`src/rtl/ibuff_inst_extract.sv`:
```
// ibuff_inst_extract
//   Read side of the fetch-stage instruction buffer. Walks the four IBuff
//   slots in program order, extracts one 32-bit instruction per cycle with
//   its PC, hands it to decode over a valid/ready handshake, and frees each
//   slot once all four of its words have been consumed.
//
// Ports
//   clk, rst         clock and synchronous active-high reset
//   flush, flush_pc  resteer: drop everything and restart at flush_pc
//   slot_data_flat   IBuff slot contents, slot k at [k*CL_SIZE +: CL_SIZE]
//   slot_valid       IBuff slot valid bits
//   slot_invalidate  registered one-cycle pulses that free IBuff slots
//   inst_out,inst_pc instruction and its PC presented to decode
//   inst_valid       inst_out/inst_pc are valid
//   dec_ready        decode accepts this cycle
//   starve_cnt       saturating count of cycles spent waiting for a slot
module ibuff_inst_extract #(
  parameter int XLEN    = 32,
  parameter int CL_SIZE = 128,
  parameter int NSLOT   = 4
) (
  input  logic                     clk,
  input  logic                     rst,
  input  logic                     flush,
  input  logic [XLEN-1:0]          flush_pc,
  input  logic [NSLOT*CL_SIZE-1:0] slot_data_flat,
  input  logic [NSLOT-1:0]         slot_valid,
  output logic [NSLOT-1:0]         slot_invalidate,
  output logic [31:0]              inst_out,
  output logic [XLEN-1:0]          inst_pc,
  output logic                     inst_valid,
  input  logic                     dec_ready,
  output logic [15:0]              starve_cnt
);

  typedef enum logic {WAIT, STREAM} state_t;

  state_t           state, state_nxt;
  logic [1:0]       rd_slot, rd_slot_nxt;
  logic [1:0]       off, off_nxt;
  logic [XLEN-1:0]  pc, pc_nxt;
  logic [NSLOT-1:0] inv_nxt;
  logic             valid_nxt;
  logic             can_extract;
  logic             take;
  logic             load;
  logic [31:0]      word_sel;

  // A slot that is being invalidated this cycle may still look valid on the
  // IBuff side; masking it keeps a freed slot (including every slot after a
  // flush) from being read before IBuff has really re-validated it.
  assign can_extract = slot_valid[rd_slot] & ~slot_invalidate[rd_slot];
  assign take        = ~inst_valid | dec_ready;
  assign load        = can_extract & take & ~flush;

  // Word mux: constant part-selects only, one per (slot, word) pair.
  always_comb begin
    word_sel = '0;
    for (int k = 0; k < NSLOT; k++) begin
      for (int w = 0; w < 4; w++) begin
        if (rd_slot == 2'(k) && off == 2'(w))
          word_sel = slot_data_flat[k*CL_SIZE + 32*w +: 32];
      end
    end
  end

  // Next-state logic: flush restarts the pointers; otherwise a load advances
  // pc/off and, on the last word of a slot, retires it and moves to the next.
  always_comb begin
    state_nxt   = state;
    rd_slot_nxt = rd_slot;
    off_nxt     = off;
    pc_nxt      = pc;
    inv_nxt     = '0;
    valid_nxt   = inst_valid;
    if (flush) begin
      valid_nxt   = 1'b0;
      inv_nxt     = '1;
      pc_nxt      = flush_pc;
      off_nxt     = flush_pc[3:2];
      rd_slot_nxt = {1'b0, flush_pc[4]};
      state_nxt   = WAIT;
    end else begin
      if (take)
        valid_nxt = can_extract;
      if (load) begin
        pc_nxt  = pc + XLEN'(4);
        off_nxt = off + 2'd1;
        if (off == 2'd3) begin
          inv_nxt[rd_slot] = 1'b1;
          rd_slot_nxt      = rd_slot + 2'd1;
        end
      end
      state_nxt = slot_valid[rd_slot_nxt] ? STREAM : WAIT;
    end
  end

  // State, pointers and output register. inst_out/inst_pc only change on a
  // load, which gives the hold behaviour under backpressure for free.
  always_ff @(posedge clk) begin
    if (rst) begin
      state           <= WAIT;
      rd_slot         <= 2'd0;
      off             <= 2'd0;
      pc              <= '0;
      inst_out        <= '0;
      inst_pc         <= '0;
      inst_valid      <= 1'b0;
      slot_invalidate <= '0;
      starve_cnt      <= '0;
    end else begin
      state           <= state_nxt;
      rd_slot         <= rd_slot_nxt;
      off             <= off_nxt;
      pc              <= pc_nxt;
      inst_valid      <= valid_nxt;
      slot_invalidate <= inv_nxt;
      if (load) begin
        inst_out <= word_sel;
        inst_pc  <= pc;
      end
      if (state == WAIT && !flush && starve_cnt != 16'hFFFF)
        starve_cnt <= starve_cnt + 16'd1;
    end
  end

endmodule

```
`config.mk`:
```
export PLATFORM = asap7
export DESIGN_NAME = ibuff_inst_extract
export DESIGN_NICKNAME = d
export VERILOG_FILES = /design/src/rtl/ibuff_inst_extract.sv
export SDC_FILE = /design/constraint.sdc
export NUM_CORES = 1
export LEC_CHECK = 0
export BUFFER_PORTS_ARGS = -buffer_cell BUFx3_ASAP7_75t_R
export CAP_MARGIN = 20
export CORE_MARGIN = 3
export CORE_UTILIZATION = 50
export CORNER = BC
export CTS_CLUSTER_DIAMETER = 30
export DETAILED_ROUTE_END_ITERATION = 10
export GPL_ROUTABILITY_DRIVEN = 0
export PLACE_DENSITY_LB_ADDON = 0.2
export SETUP_SLACK_MARGIN = 20.0
export SLEW_MARGIN = 10
export SYNTH_ARGS = -nofsm -noshare
export SYNTH_HDL_FRONTEND = slang
export SYNTH_SLANG_ARGS = --single-unit
```
`constraint.sdc`:
```
# times in ps, capacitances in fF
create_clock -name clk -period 730 [get_ports clk]
set_clock_uncertainty 5 [all_clocks]
set_input_delay 73 -clock clk [delete_from_list [all_inputs] [get_ports clk]]
set_output_delay 73 -clock clk [all_outputs]
set_load 3 [all_outputs]
```
`asap7_excerpts/config.mk`:
```
# Excerpt of asap7/config.mk
# The design's config.mk overrides what is set with ?=.
export DONT_USE_CELLS          = *x1p*_ASAP7* *xp*_ASAP7*
export DONT_USE_CELLS          += SDF* ICG*
export IO_PLACER_H             ?= M4
export IO_PLACER_V             ?= M5
export MIN_ROUTING_LAYER       ?= M2
export MIN_CLK_ROUTING_LAYER   ?= M4
export MAX_ROUTING_LAYER       ?= M7
```
`asap7_excerpts/tech.lef`:
```
# Excerpt of asap7/lef/asap7_tech_1x_201209.lef
LAYER M1
  TYPE ROUTING ;
  DIRECTION VERTICAL ;
  PITCH 0.036 ;
  WIDTH 0.018 ;
END M1
LAYER M2
  TYPE ROUTING ;
  DIRECTION HORIZONTAL ;
  WIDTH 0.018 ;
  PITCH 0.045 0.036 ;
END M2
LAYER M3
  TYPE ROUTING ;
  DIRECTION VERTICAL ;
  PITCH 0.036 ;
  WIDTH 0.018 ;
END M3
LAYER M4
  TYPE ROUTING ;
  DIRECTION HORIZONTAL ;
  PITCH 0.048 ;
  WIDTH 0.024 ;
END M4
LAYER M5
  TYPE ROUTING ;
  DIRECTION VERTICAL ;
  PITCH 0.048 ;
  WIDTH 0.024 ;
END M5
LAYER M6
  TYPE ROUTING ;
  DIRECTION HORIZONTAL ;
  PITCH 0.064 ;
  WIDTH 0.032 ;
END M6
LAYER M7
  TYPE ROUTING ;
  DIRECTION VERTICAL ;
  PITCH 0.064 ;
  WIDTH 0.032 ;
  TYPE ROUTING ;
  DIRECTION VERTICAL ;
END M7
# Excerpt of asap7/lef/asap7sc7p5t_28_R_1x_220121a.lef
SITE asap7sc7p5t
  CLASS CORE ;
  SIZE 0.054 BY 0.270 ;
END asap7sc7p5t
```
`asap7_excerpts/setRC.tcl`:
```
# Excerpt of asap7/setRC.tcl
# Resistance in kohm and capacitance in fF, per um of wire. Final timing uses extracted values instead.
set_layer_rc -layer M2 -resistance 4.62311E-02 -capacitance 1.84542E-01
set_layer_rc -layer M3 -resistance 3.63251E-02 -capacitance 1.53955E-01
set_layer_rc -layer M4 -resistance 2.03083E-02 -capacitance 1.89434E-01
set_layer_rc -layer M5 -resistance 1.93005E-02 -capacitance 1.71593E-01
set_layer_rc -layer M6 -resistance 1.18619E-02 -capacitance 1.76146E-01
set_layer_rc -layer M7 -resistance 1.25311E-02 -capacitance 1.47030E-01
set_wire_rc -signal -resistance 3.23151E-02 -capacitance 1.73323E-01
set_wire_rc -clock -resistance 5.13971E-02 -capacitance 1.44549E-01
```
`asap7_excerpts/cells.lib`:
```
/* Excerpt of the cell library that the flow read, with its values unchanged. Cells: for some kinds
   of gate, the type with the most instances after synthesis (run 1). It also covers part of the
   worst setup path after synthesis (run 1). Delay tables are given for some arcs of that path.
   Units and nominal conditions, the same in each file, are given once. Everything else is left out.
   */
/* asap7/lib/NLDM/asap7sc7p5t_AO_RVT_FF_nldm_211120.lib.gz */
library (asap7sc7p5t_AO_RVT_FF_nldm_211120) {
  delay_model : table_lookup;
  capacitive_load_unit (1,ff);
  leakage_power_unit : "1pW";
  time_unit : "1ps";
  voltage_unit : "1V";
  input_threshold_pct_fall : 50;
  input_threshold_pct_rise : 50;
  nom_temperature : 0;
  nom_voltage : 0.77;
  output_threshold_pct_fall : 50;
  output_threshold_pct_rise : 50;
  slew_lower_threshold_pct_fall : 10;
  slew_lower_threshold_pct_rise : 10;
  slew_upper_threshold_pct_fall : 90;
  slew_upper_threshold_pct_rise : 90;
  operating_conditions (PVT_0P77V_0C) {
    process : 1;
    temperature : 0;
    voltage : 0.77;
  }
  cell (AO32x1_ASAP7_75t_R) {
    area : 0.11664;
    leakage_power () {
      value : 81.0493;
    }
    pin (Y) {
      direction : output;
      function : "(A1 * A2 * A3) + (B1 * B2)";
    }
    pin (A1) {
      direction : input;
      capacitance : 0.555933;
    }
    pin (A2) {
      direction : input;
      capacitance : 0.469737;
    }
    pin (A3) {
      direction : input;
      capacitance : 0.517448;
    }
    pin (B1) {
      direction : input;
      capacitance : 0.485909;
    }
    pin (B2) {
      direction : input;
      capacitance : 0.443089;
    }
  }
}
/* asap7/lib/NLDM/asap7sc7p5t_INVBUF_RVT_FF_nldm_220122.lib.gz */
library (asap7sc7p5t_INVBUF_RVT_FF_nldm_211120) {
  lu_table_template (delay_template_7x7_x1) {
    variable_1 : input_net_transition;
    variable_2 : total_output_net_capacitance;
  }
  cell (BUFx3_ASAP7_75t_R) {
    area : 0.08748;
    pin (Y) {
      direction : output;
      function : "A";
      timing () {
        related_pin : "A";
        timing_sense : positive_unate;
        timing_type : combinational;
        cell_fall (delay_template_7x7_x1) {
          index_1 ("5, 10, 20, 40, 80, 160, 320");
          index_2 ("1.44, 2.88, 5.76, 11.52, 23.04, 46.08, 92.16");
          values ( \
            "12.1753, 13.7857, 16.5021, 21.2998, 30.376, 48.2728, 83.9723", \
            "13.7892, 15.4008, 18.1104, 22.91, 31.9999, 49.9048, 85.5989", \
            "16.8735, 18.4813, 21.196, 26.0084, 35.091, 52.977, 88.6855", \
            "21.4569, 23.1935, 26.0286, 30.9357, 40.0614, 57.9568, 93.6266", \
            "27.9178, 29.7985, 32.795, 37.8172, 47.0131, 64.9496, 100.498", \
            "36.7644, 38.8452, 42.1467, 47.4446, 56.6964, 74.5096, 110.114", \
            "49.6091, 51.953, 55.6697, 61.3955, 71.0156, 88.8578, 124.479" \
          );
        }
      }
    }
    pin (A) {
      direction : input;
      capacitance : 0.693513;
    }
  }
  cell (INVx1_ASAP7_75t_R) {
    area : 0.04374;
    leakage_power () {
      value : 32.6162;
    }
    pin (Y) {
      direction : output;
      function : "!A";
    }
    pin (A) {
      direction : input;
      capacitance : 0.683716;
    }
  }
}
/* asap7/lib/NLDM/asap7sc7p5t_SIMPLE_RVT_FF_nldm_211120.lib.gz */
library (asap7sc7p5t_SIMPLE_RVT_FF_nldm_250407) {
  lu_table_template (delay_template_7x7) {
    variable_1 : input_net_transition;
    variable_2 : total_output_net_capacitance;
  }
  cell (AND2x2_ASAP7_75t_R) {
    area : 0.08748;
    pin (Y) {
      direction : output;
      function : "(A * B)";
      timing () {
        related_pin : "B";
        timing_sense : positive_unate;
        timing_type : combinational;
        cell_rise (delay_template_7x7) {
          index_1 ("5, 10, 20, 40, 80, 160, 320");
          index_2 ("1.44, 2.88, 5.76, 11.52, 23.04, 46.08, 92.16");
          values ( \
            "14.5526, 17.064, 21.3821, 29.3052, 44.6323, 75.0805, 135.871", \
            "16.0074, 18.5079, 22.8394, 30.7643, 46.0984, 76.553, 137.348", \
            "18.674, 21.1732, 25.5252, 33.439, 48.7714, 79.2408, 140.036", \
            "22.2, 24.7497, 29.1523, 37.1895, 52.5519, 83.0027, 143.811", \
            "26.787, 29.3834, 33.8191, 41.8233, 57.2419, 87.7866, 148.593", \
            "32.2677, 35.0826, 39.6322, 47.6557, 62.9111, 93.4601, 154.605", \
            "38.3376, 41.5458, 46.4652, 54.6509, 69.957, 100.328, 161.188" \
          );
        }
      }
    }
    pin (A) {
      direction : input;
      capacitance : 0.565527;
    }
    pin (B) {
      direction : input;
      capacitance : 0.577011;
    }
  }
}
/* asap7/lib/NLDM/asap7sc7p5t_SEQ_RVT_FF_nldm_220123.lib */
library (asap7sc7p5t_SEQ_RVT_FF_nldm_220123) {
  cell (DFFHQNx1_ASAP7_75t_R) {
    area : 0.2916;
    leakage_power () {
      value : 150.698;
    }
    pin (QN) {
      direction : output;
      function : "IQN";
    }
    pin (CLK) {
      direction : input;
      capacitance : 0.52201;
    }
    pin (D) {
      direction : input;
      capacitance : 0.62135;
    }
    ff (IQN,IQNN) {
      clocked_on : "CLK";
      next_state : "!D";
    }
  }
}
```
* Word level (Yosys, flattened, before mapping)
Index checks and enable logic that the tools add are counted.
Cells by class: $add $sub $neg 4, order comparisons 3, equal/unequal tests 7, mux-type cells 36, bitwise gates (word level) 8, reductions and logical operators 24
Operators with widths (count):
- $mux W32 | 18
- $add A32 B3 Y32 const B | 1
- $logic_and A1 B1 Y1 | 19
- $add A16 B1 Y16 const B | 1
- $ne A16 B16 Y1 const B | 1
- $mux W4 | 3
- $mux W2 | 5
- $eq A2 B2 Y1 const B | 4
- $bmux W1 S2 | 3
- $lt A2 B3 Y1 const B | 2
- $mux W1 | 6
- $add A2 B1 Y2 const B | 2
- $eq A2 B1 Y1 const B | 2
- $logic_not A2 Y1 | 2
- $not A1 Y1 | 4
- $and A1 B1 Y1 | 3
- $demux W1 S2 | 1
- $ge A2 B1 Y1 const B | 1
- $reduce_bool A2 Y1 | 1
- $reduce_or A2 Y1 | 1
- $logic_not A1 Y1 | 1
- $or A1 B1 Y1 | 1
Storage, ports and cells: register bits 122, logic and storage cells 92

* Logic depth before layout (Yosys ltp)
Gate-level depths: netlist (run 1).
depth in word-level cells 18, depth in mapped cells 9, depth with buffers taken out 6

* Worst setup path after synthesis (run 1)
OpenSTA, ideal clock, no wires.
path kind in2reg, start point in slot_valid[1], end point reg inst_out[7], library setup time 15.2 ps, data arrival time 228.9 ps, data required time 709.8 ps, setup slack 480.9 ps, cell stages on the path 8, path buffers 3, cell sequence AND2x2 AOI211x1 OR4x1 BUFx3 BUFx3 BUFx3 NAND2x1 OA211x2
Between the ends: cells in the longest elaborated chain, start to end 5
RTL lines:
- start, declared | RTL line 27 | input logic [NSLOT-1:0] slot_valid,
- $bmux W1 S2 | RTL line 52 | assign can_extract = slot_valid[rd_slot] & ~slot_invalidate[rd_slot];
- $mux W1 (implied by the code) | RTL line 52
- $and A1 B1 Y1 | RTL line 52
- $and A1 B1 Y1 (2 in a row) | RTL line 54 | assign load = can_extract & take & ~flush;
- end signal, assigned | RTL line 119 | inst_out <= word_sel;
- end, declared | RTL line 29 | output logic [31:0] inst_out,
No other way between the ends. The select of a mux whose other input is x is not followed. A chain may end at the register's enable or synchronous reset.

* Worst setup path in the final report (run 1)
start point reg rd_slot[0], end point reg inst_out[19]
Between the ends: cells in the longest elaborated chain, start to end 18, elaborated cells on any way between the ends 44, those cells by class eq/ne: 3; mux: 20; bitwise: 4; reduce/logical: 17
RTL lines:
- start, declared | RTL line 39 | logic [1:0] rd_slot, rd_slot_nxt;
- start signal, assigned | RTL line 113 | rd_slot <= rd_slot_nxt;
- $logic_not A2 Y1 | RTL line 61 | if (rd_slot == 2'(k) && off == 2'(w))
- $logic_and A1 B1 Y1 | RTL line 61
- $mux W32 (16 in a row) | RTL line 61
Several ways; a longest one is shown, not always the timed one. The select of a mux whose other input is x is not followed.

* The excerpt's cells in the synthesized netlist (run 1)
Cells by type:
- AO32x1 | count 205, area of all instances 23.911 µm²
- DFFHQNx1 | count 122, area of all instances 35.575 µm²
- INVx1 | count 122, area of all instances 5.336 µm²
- AND2x2 | count 36, area of all instances 3.149 µm²
- BUFx3 | count 10, area of all instances 0.875 µm²
- other types (34) | count 620, area of all instances 63.729 µm²
- all cells | count 1115, area of all instances 132.576 µm²

* Slew, load and delay along the worst setup path after synthesis (run 1)
OpenSTA, ideal clock, no wires.
Start of the path: path kind in2reg, arrival at the input port 73.0 ps
Arc by arc:
- AND2x2 | arc B -> Y, edge in and out rise -> rise, input transition 0.0 ps, fanout 2, load 1.92 fF, arc delay 13.9 ps
- AOI211x1 | arc A2 -> Y, edge in and out rise -> fall, input transition 9.9 ps, fanout 5, load 2.97 fF, arc delay 22.2 ps
- OR4x1 | arc C -> Y, edge in and out fall -> fall, input transition 37.1 ps, fanout 1, load 0.69 fF, arc delay 30.1 ps
- BUFx3 | arc A -> Y, edge in and out fall -> fall, input transition 10.2 ps, fanout 9, load 5.42 fF, arc delay 17.9 ps
- BUFx3 | arc A -> Y, edge in and out fall -> fall, input transition 12.2 ps, fanout 10, load 6.57 fF, arc delay 19.5 ps
- BUFx3 | arc A -> Y, edge in and out fall -> fall, input transition 14.1 ps, fanout 10, load 10.81 fF, arc delay 23.6 ps
- NAND2x1 | arc B -> Y, edge in and out fall -> rise, input transition 20.9 ps, fanout 1, load 0.44 fF, arc delay 9.1 ps
- OA211x2 | arc B -> Y, edge in and out rise -> rise, input transition 11.0 ps, fanout 1, load 0.62 fF, arc delay 19.6 ps
At the end point: data arrival time 228.9 ps, data required time 709.8 ps, setup slack 480.9 ps

==> reports/qor.csv, run 1 <==
metric,value,unit
first_pass_iters,4,
critPathRequiredTime,782,ps
wire_per_inst,4.67,um
max_slew.worst_pin.slew,254,ps
fin_nets,2207,
mappedNetlistNets,1667,
initial_core_util,51.2,%
cts_max_level,4,
hold_slack,17.5,ps
critical_path_class,reg -> reg,
core_region_area,259,um2
hpwlAfterDp,6800,um
grt_pass1_vias,13900,
grt_usage,18.8,%
avgSynthCellArea,0.119,um2
worstSkewPairLatency,63,ps
drc,0,
synth_area_leaders,"DFFHQNx1, AO32x1, OA211x2",
setup.worst_path.end_class,register,
clock.fmax,2260,MHz
synth_top_area_cell,DFFHQNx1,
seq_area,35.6,um2
die_h,22.3,um
final.fill_count,1468,
numCtsBuffers,17,
grt_pass1_wl,10900,um
wirelength,8330,um
synth_top_cell_area_share,26.8,%
synth_seq_cells,122,
setup_violations,0,
viasPerCell,9.45,
multi_input_area,82.5,um2
numPortBuffers,636,
setup_total_negative_slack,0,ps
outcome,"finished, final reports clean",
diodes,0,
drtAntennaViolNets,0,
fin_util,72.9,%
synth_seq_area_share,26.8,%
cts_buffer_depth,2,
drtIter0Drc,569,
max_cap_violations,0,
dieArea,497,um2
cp_max_fo,63,
cts-root-buf,BUFx4,
async_reset_ff_share,0,%
synth_common_cells,"AO32x1, DFFHQNx1, INVx1",
post_cts_resized,0,
layout_min_cycle_time,443,ps
yosys_warnings,1,
area_growth,42.3,%
drive_above_1_share,52.2,%
clk_pin_slew_worst_paths,11,ps
netlist_area,133,um2
critical_path.startpoint_type,register,
grt_overflow_total,0,
grt_max_degree,101,
power.density,4500,nW/um2
ir_worst_vdd,0.00256,V
leakage,131,nW
max_slew_margin,20.7,%
rows,59,
cts_setup_buffers,0,
synth.distinct_cells,39,
yosysMostFrequentCell,AO32x1,
hold_class,in -> reg,
netlist_instances,1115,
cts_sinks,122,
final_max_slew_viol_count,0,
cts_tree,built,
crit_arrival,496,ps
die_w,22.3,um
hold_viol,0,
io_pins,637,
fin_crit_sh,60.7,%
hold_buffers,0,
p_total,0.849,mW
vias,16900,
rsz0062_at_grt,no,
synthFlopType,DFFHQNx1,
[placed cells by master (no fill, tap or decap), drive strengths merged]
| master | netlist | routed |
|---|---|---|
| AND4 | 13 | 13 |
| NOR2 | 19 | 19 |
| OAI21 | 5 | 5 |
| OR4 | 72 | 72 |
| AND2 | 37 | 37 |
| DFFHQN | 122 | 122 |
| AO32 | 205 | 205 |
| INV | 123 | 126 |
| BUF | 119 | 667 |
| AO211 | 2 | 2 |
| NAND2 | 60 | 60 |
| OR3 | 35 | 35 |
| AND5 | 7 | 7 |
| NAND3 | 1 | 1 |
| OA22 | 7 | 7 |
| OR5 | 16 | 16 |
| XNOR2 | 15 | 15 |
| AO21 | 37 | 37 |
| AO31 | 3 | 3 |
| OA21 | 31 | 31 |
| AO222 | 10 | 10 |
| AOI21 | 14 | 14 |
| AO22 | 10 | 10 |
| OA31 | 1 | 1 |
| AOI221 | 1 | 1 |
| OR2 | 14 | 14 |
| OA211 | 74 | 74 |
| AOI211 | 5 | 5 |
| AND3 | 37 | 37 |
| AO221 | 20 | 20 |
[flip-flops by register name, indices dropped and copies added (netlist names)]
| signal | count |
|---|---|
| inst_out | 32 |
| inst_pc | 32 |
| pc | 32 |
| starve_cnt | 16 |
| slot_invalidate | 4 |
| off | 2 |
| rd_slot | 2 |
| inst_valid | 1 |
| state | 1 |
[worst paths after layout]
check / from / cells after the start / end / slack, ps
worst max-delay path: rd_slot[0]$_SDFF_PP0_ / 6 / inst_out[19]$_SDFFE_PP0P_ / 287
worst min-delay path: flush_pc[28] / 2 / pc[28]$_SDFFE_PP0P_ / 18
worst max register to register: rd_slot[0]$_SDFF_PP0_ / 6 / inst_out[19]$_SDFFE_PP0P_ / 287
worst min register to register: starve_cnt[15]$_SDFFE_PP0P_ / 1 / starve_cnt[15]$_SDFFE_PP0P_ / 34
[layout make-up]
| class | instances | share of cell area [%] |
|---|---|---|
| Inverter | 123 | 2.87 |
| Clock inverter | 3 | 0.131 |
| Multi-Input combinational cell | 751 | 43.7 |
| Sequential cell | 122 | 18.9 |
| Timing Repair Buffer | 640 | 29.9 |
| Clock buffer | 27 | 2.74 |
| Tap cell | 118 | 1.82 |
[routing by layer]
| layer | routed length (um) | part of all wire (%) | global-route usage (%) | vias up |
|---|---|---|---|---|
| M3 | 2920 | 35 | 28.3 | 2463 |
| M2 | 2100 | 25 | 32.3 | 8282 |
| M5 | 1030 | 12 | 13.4 | 36 |
| M7 | 0 | 0 | 0 | - |
| M1 | - | - | - | 5511 |
| M4 | 2190 | 26 | 20.2 | 570 |
| M6 | 87 | 1.0 | 1.53 | 0 |
[power breakdown]
group          total, mW  internal, mW  switching, mW
clock network      0.305         0.195          0.109
logic              0.257         0.151          0.105
registers          0.288         0.274         0.0138
total              0.849         0.621          0.229
[cell families after synthesis]
group	share of synthesized area (%)
AO/OA/AOI/OAI	38.2
XOR/XNOR	1.83
buffers and inverters	11.0
flip-flops	26.8
AND/OR/NAND/NOR	22.2
[critical path, stage by stage (launching register included)]
cell and delay, ps:
DFFHQNx1 79, INVx1 85, AOI211x1 45, OR4x2 68, BUFx3 66, OR5x1 47
OA211x2 23
[through the flow]
| stage | worst slack, ps | instances | area, um2 |
|---|---|---|---|
| 2_1_floorplan | 481 | 1115 | 133 |
| 3_3_place_gp | 280 | 1752 | 183 |
| 3_5_place_dp | 277 | 1752 | 183 |
| 4_1_cts | 288 | 1782 | 188 |
| 5_1_grt | 273 | 1784 | 189 |
| 6_report | 287 | 1784 | 189 |
Power figures use the tool's default switching activity.
==> run 2, diff against run 1 <==
- CORE_UTILIZATION: 50 -> 46
- clock period: 730 -> 420 ps (I/O delays scaled with it)
==> run 2 against run 1 <==
Net effect:
- register-to-register slack got worse by 220 ps
- setup slack got worse by 220 ps
- sequential power increased by 73%
- count of clock-buffer cells in the layout decreased by 6
- critical endpoint is now inst_out[10]$_SDFFE_PP0P_
==> reports/qor.csv, run 2 (synthesized netlist as in run 1, its figures left out) <==
metric,value,unit
numCtsBuffers,17,
layout_min_cycle_time,350,ps
swShare,28.7,%
seq_power_share,32.3,%
viasPerCell,9.38,
worstSkewPairLatency,65,ps
setup_total_negative_slack,0,ps
fin_area,194,um2
drtAntennaViolNets,0,
cts_sinks,122,
largestRegisters,"inst_out x32, inst_pc x32, pc x32",
grt_overflow_total,0,
io_pins,637,
hpwlAfterDp,7080,um
setup_violations,0,
crit_arrival,404,ps
hold_class,in -> reg,
grt_pass1_wl,11300,um
cts_buffer_depth,2,
fin_crit_sh,83.2,%
cp_max_fo,52,
final.fill_count,1589,
max_cap_violations,0,
initial_core_util,47.6,%
first_pass_iters,4,
cts_max_level,4,
outcome,"finished, final reports clean",
final_cell_mix,"BUFx3, AO32x1, DFFHQNx1, INVx1, OA211x2",
final_max_slew_viol_count,0,
fin_nets,2263,
drive_above_1_share,53.8,%
layout_commonest_cell,BUFx3,
p_switching,0.443,mW
seq_area,35.6,um2
core_region_area,278,um2
cp_slowest_stage_delay,67,ps
p_int,1.10,mW
clockPowerShare,38.0,%
cp_slowest_cell,DFFHQNx1,
drtIter0Drc,470,
max_slew.worst_pin.slew,228,ps
clk_pin_slew_worst_paths,13,ps
numPortBuffers,636,
wire_per_inst,4.71,um
critical_path.startpoint_type,register,
die_w,23.0,um
power.density,7950,nW/um2
critPathRequiredTime,474,ps
drc,0,
leakage,135,nW
placed_area,184,um2
critical_path_class,reg -> reg,
die_h,23.0,um
grt_max_degree,85,
cts_setup_buffers,0,
cts-root-buf,BUFx4,
hold_viol,0,
area_growth,46.5,%
dieArea,528,um2
setup.worst_path.end_class,register,
grt_usage,18.5,%
clock.fmax,2860,MHz
combPwrFrac,29.7,%
multi_input_area,82.5,um2
ir_worst_vdd,0.00339,V
vias,17300,
rsz0062_at_grt,no,
crit_chain,INVx1 > AND2x2 > AO32x1 > OR4x1 > OR4x1 > OA211x2,
rows,61,
cts_tree,built,
diodes,0,
crit_top_cell,OR4x1,
max_slew_margin,28.7,%
grt_pass1_vias,14400,
wirelength,8690,um
run 2: routing by layer:
metal,global-route usage [%],up-vias,wire length (um)
M1,-,5626,-
M2,32.3,8530,2170
M3,29.1,2512,3130
M4,18.9,597,2250
M5,13.0,48,1080
M6,0.462,8,47
M7,0,-,7
run 2: worst paths after layout:
kind	start	end	slack, ps	cells after the start
worst max-delay path	rd_slot[0]$_SDFF_PP0_	inst_out[10]$_SDFFE_PP0P_	70	6
worst min-delay path	flush_pc[0]	pc[0]$_SDFFE_PP0P_	3	3
worst max register to register	rd_slot[0]$_SDFF_PP0_	inst_out[10]$_SDFFE_PP0P_	70	6
worst min register to register	starve_cnt[15]$_SDFFE_PP0P_	starve_cnt[15]$_SDFFE_PP0P_	34	1
run 2: stage by stage:
stage	setup WS (ps)	power, mW	util, %	instances	hold WS (ps)
6_report	70.4	1.54	69.8	1846	3.41
5_1_grt	64.8	1.57	69.8	1846	0.710
4_1_cts	79.2	1.54	69.7	1843	0.178
3_5_place_dp	74.9	0.953	66.3	1772	33.6
3_3_place_gp	77.8	0.951	66.3	1772	33.6
2_1_floorplan	171	0.738	-	1115	31.9
run 2: cell type report:
type | instances | area share (%)
clock buffers | 21 | 2.53
clock inverters | 11 | 0.901
inverters | 123 | 2.79
multi-input cells | 751 | 42.5
flip-flops and latches | 122 | 18.3
well taps | 122 | 1.83
repair buffers | 696 | 31.1
run 2: power by group through the flow:
| stage | clock network (mW) | logic (mW) | registers (mW) |
|---|---|---|---|
| floorplan | 0 | 0.232 | 0.506 |
| global placement | 0 | 0.439 | 0.511 |
| detailed placement | 0 | 0.441 | 0.512 |
| CTS | 0.585 | 0.451 | 0.499 |
| global route | 0.602 | 0.468 | 0.500 |
| finish | 0.586 | 0.458 | 0.499 |
run 2: what timing repair did:
action,4_1_cts,5_1_grt
resized for setup,0,0
endpoints found under the hold margin,29,3
hold buffers,39,3
run 2: critical path, delay by kind of cell, from the launching register on:
kind / cells / cell delay, ps
AOI/OAI and AO/OA: 2 / 72
buffers and inverters: 1 / 52
DFF: 1 / 67
and+or+nand+nor: 3 / 106
==> run 3, diff against run 2 <==
- CORE_UTILIZATION: 46 -> 42
- clock period: 420 -> 320 ps (I/O delays scaled with it)
==> run 3 against run 2 <==
Net effect:
- maximum frequency rose by 18%
- sequential share of layout area fell by 0.69 points
- power rose by 32%
- die area rose by 7.0%
==> reports/qor.csv, run 3 (synthesized netlist as in run 1, its figures left out) <==
metric,value,unit
cts_sinks,122,
final.fill_count,1774,
rows,64,
cp_num_buf_inv,3,
setup.worst_path.end_class,register,
vias,17600,
core_region_area,306,um2
layout_min_cycle_time,296,ps
grt_overflow_total,0,
critical_path.startpoint_type,register,
largestRegisters,"inst_out x32, inst_pc x32, pc x32",
viasPerCell,9.09,
fin_util,66.0,%
cp_slowest_stage_delay,64,ps
hpwlAfterDp,7340,um
grt_usage,17.6,%
crit_top_cell,BUFx2,
wire_per_inst,4.58,um
drive_above_1_share,56.0,%
critical_path.top_delay_family,simple AND/OR/NAND/NOR gates,
cp_max_fo,16,
die_h,23.8,um
dieArea,565,um2
fin_crit_sh,92.4,%
first_pass_iters,4,
seq_area,35.6,um2
drc,0,
crit_chain,NOR2x2 > AND3x1 > BUFx3 > AO21x1 > OR4x1 > OAI21x1 > BUFx2 > AOI221x1 > BUFx2,
crit_arrival,349,ps
cp_slowest_cell,DFFHQNx1,
final_cell_mix,"BUFx3, AO32x1, INVx1, DFFHQNx1, BUFx2",
ir_worst_vdd,0.00382,V
rsz0062_at_grt,no,
multi_input_area,82.5,um2
wirelength,8870,um
grt_max_degree,48,
layout_commonest_cell,BUFx3,
power.density,10100,nW/um2
max_cap_violations,0,
diodes,0,
io_pins,637,
clock.fmax,3380,MHz
setup_violations,0,
numCtsBuffers,17,
cts-root-buf,BUFx4,
initial_core_util,43.3,%
hold_viol,0,
max_slew.worst_pin.slew,135,ps
critical_path_class,reg -> reg,
cts_tree,built,
critPathRequiredTime,373,ps
cts_buffer_depth,2,
hold_class,in -> reg,
die_w,23.8,um
clk_pin_slew_worst_paths,14,ps
drtAntennaViolNets,0,
grt_pass1_vias,14700,
max_slew_margin,57.9,%
worstSkewPairLatency,65,ps
grt_pass1_wl,11400,um
leakage,141,nW
drtIter0Drc,605,
fin_nets,2347,
cts_max_level,4,
setup_total_negative_slack,0,ps
numPortBuffers,636,
outcome,"finished, final reports clean",
final_max_slew_viol_count,0,
area_growth,52.3,%
## run 3: changes by cell type in the layout (fill, tap and decap cells not counted)
cell,previous run,this run
CKINVDCx8,0,2
BUFx2,42,93
BUFx12,1,0
INVx8,0,2
BUFx6f,3,9
DFFHQNx2,0,1
BUFx3,651,678
CKINVDCx5p33,1,3
INVx3,4,1
BUFx24,3,2
INVx5,2,1
DFFHQNx1,122,121
## run 3: through the flow
step	setup slack (ps)	area [um2]	cells	power, mW	hold slack [ps]
6_report	24.4	202	1936	2.03	3.50
5_1_grt	23.6	202	1936	2.07	0.564
4_1_cts	29.6	202	1932	2.02	0.178
3_5_place_dp	30.6	188	1811	1.26	33.8
3_3_place_gp	34.7	188	1811	1.26	33.7
2_1_floorplan	71.4	133	1115	0.968	29.6
## run 3: routing by layer
layer	track usage, %	routed length, um	vias up
M5	12.4	1150	54
M7	0	0	-
M4	16.8	2240	632
M1	-	-	5793
M2	31.2	2230	8655
M3	27.9	3170	2467
M6	0.726	74	0
## run 3: worst paths after layout
path | to | startpoint | cells after the start | slack (ps)
worst min register to register | starve_cnt[15]$_SDFFE_PP0P_ | starve_cnt[15]$_SDFFE_PP0P_ | 1 | 34
worst max-delay path | inst_out[13]$_SDFFE_PP0P_ | off[1]$_SDFFE_PP0P_ | 9 | 24
worst max register to register | inst_out[13]$_SDFFE_PP0P_ | off[1]$_SDFFE_PP0P_ | 9 | 24
worst min-delay path | pc[22]$_SDFFE_PP0P_ | flush_pc[22] | 4 | 3
## run 3: cell type report
| type | count | share of cell area (%) |
|---|---|---|
| clock buffer | 19 | 2.10 |
| timing repair buffer | 780 | 33.4 |
| inverter | 123 | 2.68 |
| sequential | 122 | 17.6 |
| clock inverter | 13 | 1.49 |
| multi-input combinational | 751 | 40.9 |
| tap | 128 | 1.85 |
## run 3: power breakdown
group	leakage, nW	switching [mW]	internal [mW]	total (mW)
Sequential	19.9	0.0289	0.623	0.652
Clock	5.50	0.331	0.418	0.749
Combinational	115	0.258	0.372	0.631
Total	141	0.618	1.41	2.03
## run 3: what timing repair did
item                                   4_1_cts  5_1_grt
setup endpoints to repair                    0        1
endpoints found under the hold margin       45        4
gates resized for setup                      0        1
hold buffers                                89        4
setup buffers                                0        0
## run 3: tightest hold or removal path, stage by stage
cell,delay (ps)
BUFx2,11
BUFx3,11
AO32x1,12
OA21x2,16
